$ cat src/rtl/seed_random_3_card_dealer.sv
// Card dealer: round-robin arbitration over N_CH request channels, card ranks drawn from a
// free-running Galois LFSR with rejection sampling and a bounded-retry modulo fallback.
module seed_random_3_card_dealer #(
    parameter int unsigned              LFSR_W    = 16,
    parameter logic [LFSR_W-1:0]        LFSR_TAPS = 16'hB400,
    parameter logic [LFSR_W-1:0]        SEED      = 16'hACE1,
    parameter int unsigned              N_CH      = 2,
    parameter int unsigned              CARD_MAX  = 13,
    parameter int unsigned              MAX_RETRY = 7,
    localparam int unsigned             CH_W      = (N_CH > 1) ? $clog2(N_CH) : 1
) (
    input  logic                 clk_cp_i,
    input  logic                 rst_cp_i,
    input  logic [N_CH-1:0]      req_card_i,
    input  logic                 seed_load_i,
    input  logic [LFSR_W-1:0]    seed_i,
    output logic                 card_valid_o,
    output logic [3:0]           card_o,
    output logic [CH_W-1:0]      card_ch_o,
    output logic [N_CH-1:0]      ack_o,
    output logic [1:0]           state_o,
    output logic [LFSR_W-1:0]    lfsr_o
);

    localparam int unsigned RETRY_W = (MAX_RETRY > 0) ? $clog2(MAX_RETRY + 1) : 1;
    localparam logic [3:0]          CARD_MAX_4  = 4'(CARD_MAX);
    localparam logic [RETRY_W-1:0]  MAX_RETRY_R = RETRY_W'(MAX_RETRY);
    localparam logic [CH_W-1:0]     LAST_CH     = CH_W'(N_CH - 1);

    typedef enum logic [1:0] {
        S_IDLE = 2'd0,
        S_DRAW = 2'd1,
        S_SEND = 2'd2,
        S_WAIT = 2'd3
    } state_e;

    state_e              state_q, state_d;
    logic [LFSR_W-1:0]   lfsr_q, lfsr_d;
    logic [CH_W-1:0]     rr_q, rr_d;
    logic [CH_W-1:0]     grant_q, grant_d;
    logic [RETRY_W-1:0]  retry_q, retry_d;
    logic [3:0]          card_q, card_d;
    logic [CH_W-1:0]     card_ch_q, card_ch_d;
    logic                valid_q, valid_d;
    logic [N_CH-1:0]     ack_q, ack_d;

    logic [LFSR_W-1:0]   lfsr_step;
    logic                pick_found;
    logic [CH_W-1:0]     pick_idx;
    logic [3:0]          cand;
    logic                cand_ok;
    logic [3:0]          fallback;

    // LFSR free-runs every cycle; a seed load replaces the step, zero seeds map to SEED
    always_comb begin
        lfsr_step = {1'b0, lfsr_q[LFSR_W-1:1]} ^ (lfsr_q[0] ? LFSR_TAPS : '0);
        lfsr_d    = lfsr_step;
        if (seed_load_i) begin
            lfsr_d = (seed_i == '0) ? SEED : seed_i;
        end
    end

    // Round-robin pick: first requester at or after rr_q, wrapping
    always_comb begin
        int unsigned idx;
        idx        = 0;
        pick_found = 1'b0;
        pick_idx   = '0;
        for (int unsigned i = 0; i < N_CH; i++) begin
            idx = (32'(rr_q) + i) % N_CH;
            if (!pick_found && req_card_i[CH_W'(idx)]) begin
                pick_found = 1'b1;
                pick_idx   = CH_W'(idx);
            end
        end
    end

    always_comb begin
        cand     = lfsr_q[3:0];
        cand_ok  = (cand != 4'd0) && (cand <= CARD_MAX_4);
        fallback = 4'((32'(cand) % CARD_MAX) + 32'd1);
    end

    // Next-state and output logic
    always_comb begin
        state_d   = state_q;
        rr_d      = rr_q;
        grant_d   = grant_q;
        retry_d   = retry_q;
        card_d    = card_q;
        card_ch_d = card_ch_q;
        valid_d   = 1'b0;
        ack_d     = '0;
        case (state_q)
            S_IDLE: begin
                if (pick_found) begin
                    grant_d = pick_idx;
                    retry_d = '0;
                    state_d = S_DRAW;
                end
            end
            S_DRAW: begin
                if (cand_ok || (retry_q == MAX_RETRY_R)) begin
                    card_d    = cand_ok ? cand : fallback;
                    card_ch_d = grant_q;
                    valid_d   = 1'b1;
                    ack_d     = N_CH'(1) << grant_q;
                    state_d   = S_SEND;
                end else begin
                    retry_d = retry_q + RETRY_W'(1);
                end
            end
            S_SEND: begin
                rr_d    = (grant_q == LAST_CH) ? '0 : grant_q + CH_W'(1);
                state_d = S_WAIT;
            end
            S_WAIT: begin
                if (!req_card_i[grant_q]) begin
                    state_d = S_IDLE;
                end
            end
            default: state_d = S_IDLE;
        endcase
    end

    always_ff @(posedge clk_cp_i) begin
        if (!rst_cp_i) begin
            state_q   <= S_IDLE;
            lfsr_q    <= SEED;
            rr_q      <= '0;
            grant_q   <= '0;
            retry_q   <= '0;
            card_q    <= '0;
            card_ch_q <= '0;
            valid_q   <= 1'b0;
            ack_q     <= '0;
        end else begin
            state_q   <= state_d;
            lfsr_q    <= lfsr_d;
            rr_q      <= rr_d;
            grant_q   <= grant_d;
            retry_q   <= retry_d;
            card_q    <= card_d;
            card_ch_q <= card_ch_d;
            valid_q   <= valid_d;
            ack_q     <= ack_d;
        end
    end

    assign card_valid_o = valid_q;
    assign card_o       = card_q;
    assign card_ch_o    = card_ch_q;
    assign ack_o        = ack_q;
    assign state_o      = state_q;
    assign lfsr_o       = lfsr_q;

endmodule
$ cat config.mk
export PLATFORM = ihp-sg13g2
export DESIGN_NAME = seed_random_3_card_dealer
export DESIGN_NICKNAME = d
export VERILOG_FILES = /design/src/rtl/seed_random_3_card_dealer.sv
export SDC_FILE = /design/constraint.sdc
export NUM_CORES = 1
export LEC_CHECK = 0
export BUFFER_PORTS_ARGS = -buffer_cell sg13g2_buf_2
export CAP_MARGIN = 25
export CORE_UTILIZATION = 50
export DETAILED_ROUTE_END_ITERATION = 8
export HOLD_SLACK_MARGIN = 0.02
export PLACE_DENSITY_LB_ADDON = 0.12
export SYNTH_ARGS = -nofsm -noshare
export SYNTH_HDL_FRONTEND = slang
export SYNTH_SLANG_ARGS = --single-unit
$ cat constraint.sdc
create_clock -name clk_cp_i -period 2.7 [get_ports clk_cp_i]
set_input_delay 0.135 -clock clk_cp_i [delete_from_list [all_inputs] [get_ports clk_cp_i]]
set_output_delay 0.135 -clock clk_cp_i [all_outputs]
set_load 0.05 [all_outputs]
==> flow_summary_export.csv <==
group,metric,value,unit
clocking,post_cts_resized,0,
clocking,holdBufCountCts,0,
synth,syn_area,2660,sq um
global_route,grt_pass1_vias,1369,
synth,yosysSeqAreaShare,57.0,%
clocking,cts_tree,"built",
floorplanning,fp.dieArea,11700,sq um
timing,max_freq,938,MHz
critical_path,cp_slowest_cell,"or4_1",
final_layout,fillers,241,
power_and_ir_drop,pwr_density_cell,299,nW/um^2
clocking,insertion_delay,0.22,ns
timing,worst_slew_pin_slew,0.313,ns
outcome,outcome,"finished, final reports clean",
global_route,gr-usage-all-layers,6.82,%
synth,yosysWarnings,1,
floorplanning,core_area,4930,sq um
timing,finalCritPeriodShare,39.5,%
synth,synthMostInstantiatedCell,"dfrbpq_1",
routing,ant_nets,0,
synth,ys_ff_latch,31,
final_layout,syn_to_final_growth,29.2,%
place,dp.cells,237,
critical_path,critPathMaxFanout,6,
critical_path,worstPathArrival,1.15,ns
floorplanning,die_w,108,um
power_and_ir_drop,ir_drop,2.50,mV
critical_path,cp_cell_sequence,"or4_1 -> a21o_2 -> nor3_1 -> o21ai_1",
clocking,root_buffer,"buf_4",
floorplanning,ios,47,
routing,dr.pass1.iters,4,
synth,syn_inst,160,
synth,synth_area_leader_cell,"dfrbpq_1",
global_route,antenna_found_initial,0,
critical_path,critPathLaunchType,"flop",
place,gp_congestion,0.561,
job,drv_cap,0,
routing,routedWlPerCell,21.2,um
clocking,clk_pin_slew,0.04,ns
power_and_ir_drop,leakage,111,nW
clocking,cts-buffers-inserted,9,
floorplanning,nWellTaps,0,
clocking,post-cts-setup-buffers,0,
clocking,clkSinkCount,31,
critical_path,cp.required,2.79,ns
global_route,grt_max_degree,9,
critical_path,slowest_delay,0.25,ns
timing,slew_headroom,87.5,%
place,dp_hpwl,4.34,mm
critical_path,path_class,"reg -> reg",
timing,rsz0062_at_grt,"false",
clocking,cts.path.max_buffers,2,
critical_path,cp_top_family,"simple AND/OR/NAND/NOR gates",
critical_path,cp.buffers_inverters,0,
final_layout,final_cells,247,
synth,synth.avg_cell_area,16.6,sq um
timing,fin_crit,1.07,ns
floorplanning,die_h,108,um
synth,synth_top_cell_area_share,57.0,%
timing,hold_viol,0,
timing,fin_setup_tns,0,ns
routing,via_per_inst,5.36,
routing,wirelength,5.23,mm
final_layout,nNetsFinal,269,
min_path,min_path_type,"in -> reg",
timing,fanout_violations,0,
final_layout,diodes,0,
routing,dr.first_iter.drc_count,73,
floorplanning,start_util,54.0,%
critical_path,cp-end-kind,"flop",
routing,drcViolationCount,0,
place,port_buffers,46,
synth,ys.flop_type,"dfrbpq_1",
global_route,overflow,0,
synth,synth_area_leaders,"dfrbpq_1, inv_1, a21oi_1",
synth,ys_types,26,
clocking,ctsHtreeMaxLevel,3,
timing,drv_slew,0,
timing,fin_skew,0.00256,ns
timing,setup_viol,0,
final_layout,drive_gt1_share,23.9,%
synth,synthTopCellsByCount,"dfrbpq_1, inv_1, nand2_1",
global_route,grt_pass1_wl,8.22,mm
floorplanning,rows,18,
routing,vias,1323,
[worst paths after layout]
check | end | slack (ns) | cells after the start | start
worst min register to register | lfsr_o[7] | 0.29 | 2 | lfsr_o[8]
worst max register to register | retry_q[0] | 1.63 | 4 | lfsr_o[0]
worst min-delay path | lfsr_o[3] | 0.1 | 3 | seed_i[3]
worst max-delay path | retry_q[0] | 1.63 | 4 | lfsr_o[0]
[layout make-up]
class	count	area [sq um]	area share [%]
inverters	23	125	3.64
repair buffers	52	461	13.4
flip-flops and latches	31	1520	44.1
tie cells	31	225	6.54
multi-input cells	100	976	28.4
clock buffers	9	131	3.80
clock inverters	1	5.44	0.158
[worst register-to-register path, delay by kind of cell (launching register included)]
| family | cells | stage delay, ns |
|---|---|---|
| AO/OA/AOI/OAI | 2 | 0.29 |
| AND/OR/NAND/NOR | 2 | 0.41 |
| flip-flops | 1 | 0.23 |
[power by group]
group | internal [W] | total (W) | switching [W]
Clock | 0.000123 | 0.000222 | 0.0000999
Sequential | 0.000649 | 0.000663 | 0.0000148
Combinational | 0.0000482 | 0.000144 | 0.0000959
[stage by stage]
stage                     cell area, sq um  setup WS (ns)  total power [W]  utilization [%]  hold slack (ns)
final                                 3440           1.63          0.00103             69.8           0.0973
after global routing                  3440           1.57          0.00107             69.8           0.0849
after CTS                             3440           1.64          0.00104             69.8           0.0896
after detailed placement              3310           1.65         0.000813             67.0            0.277
after global placement                3310           1.71         0.000809             67.0            0.272
after floorplan                       2880           1.61         0.000763                -            0.241
[sequential cells by signal (all words and copies together), names as in the netlist]
| register | flops |
|---|---|
| retry_q | 3 |
| grant_q | 1 |
| rr_q | 1 |
| ack_o | 2 |
| lfsr_o | 16 |
| card_ch_o | 1 |
| card_o | 4 |
| state_o | 2 |
| card_valid_o | 1 |
[cell usage in the layout (no fill, tap or decap), drive strengths merged, types with 2 or more instances in the layout]
cell type	netlist	layout
and3	3	3
a21oi	13	13
a21o	3	3
o21ai	9	9
buf	5	61
and2	3	3
nand3	7	7
nor4	4	4
nand2b	9	9
xnor2	3	3
nand2	15	15
tiehi	1	31
inv	23	24
or2	3	3
a22oi	8	8
nor2	8	8
dfrbpq	31	31
nand4	5	5
mux2	2	2
[kinds of logic (layout without fill, tap and decap cells)]
kind of cell,Yosys count,in the layout,share of synthesized area (%)
DFF,31,31,57.0
and+or+nand+nor,61,61,20.8
muxes,2,2,1.36
AOI/OAI and AO/OA,34,34,12.8
xor gates and xnor gates,3,3,1.64
other,1,31,0.273
buffers and inverters,28,85,6.06
[layer usage]
metal	up-vias	part of all wire [%]	wire length, um	GRT usage [%]
Metal1	712	-	-	-
Metal2	577	54	2850	18.6
Metal3	34	42	2200	9.82
Metal4	0	3.5	182	0
Metal5	-	0	0	0
Note: power is estimated with default switching activity, not from simulation.
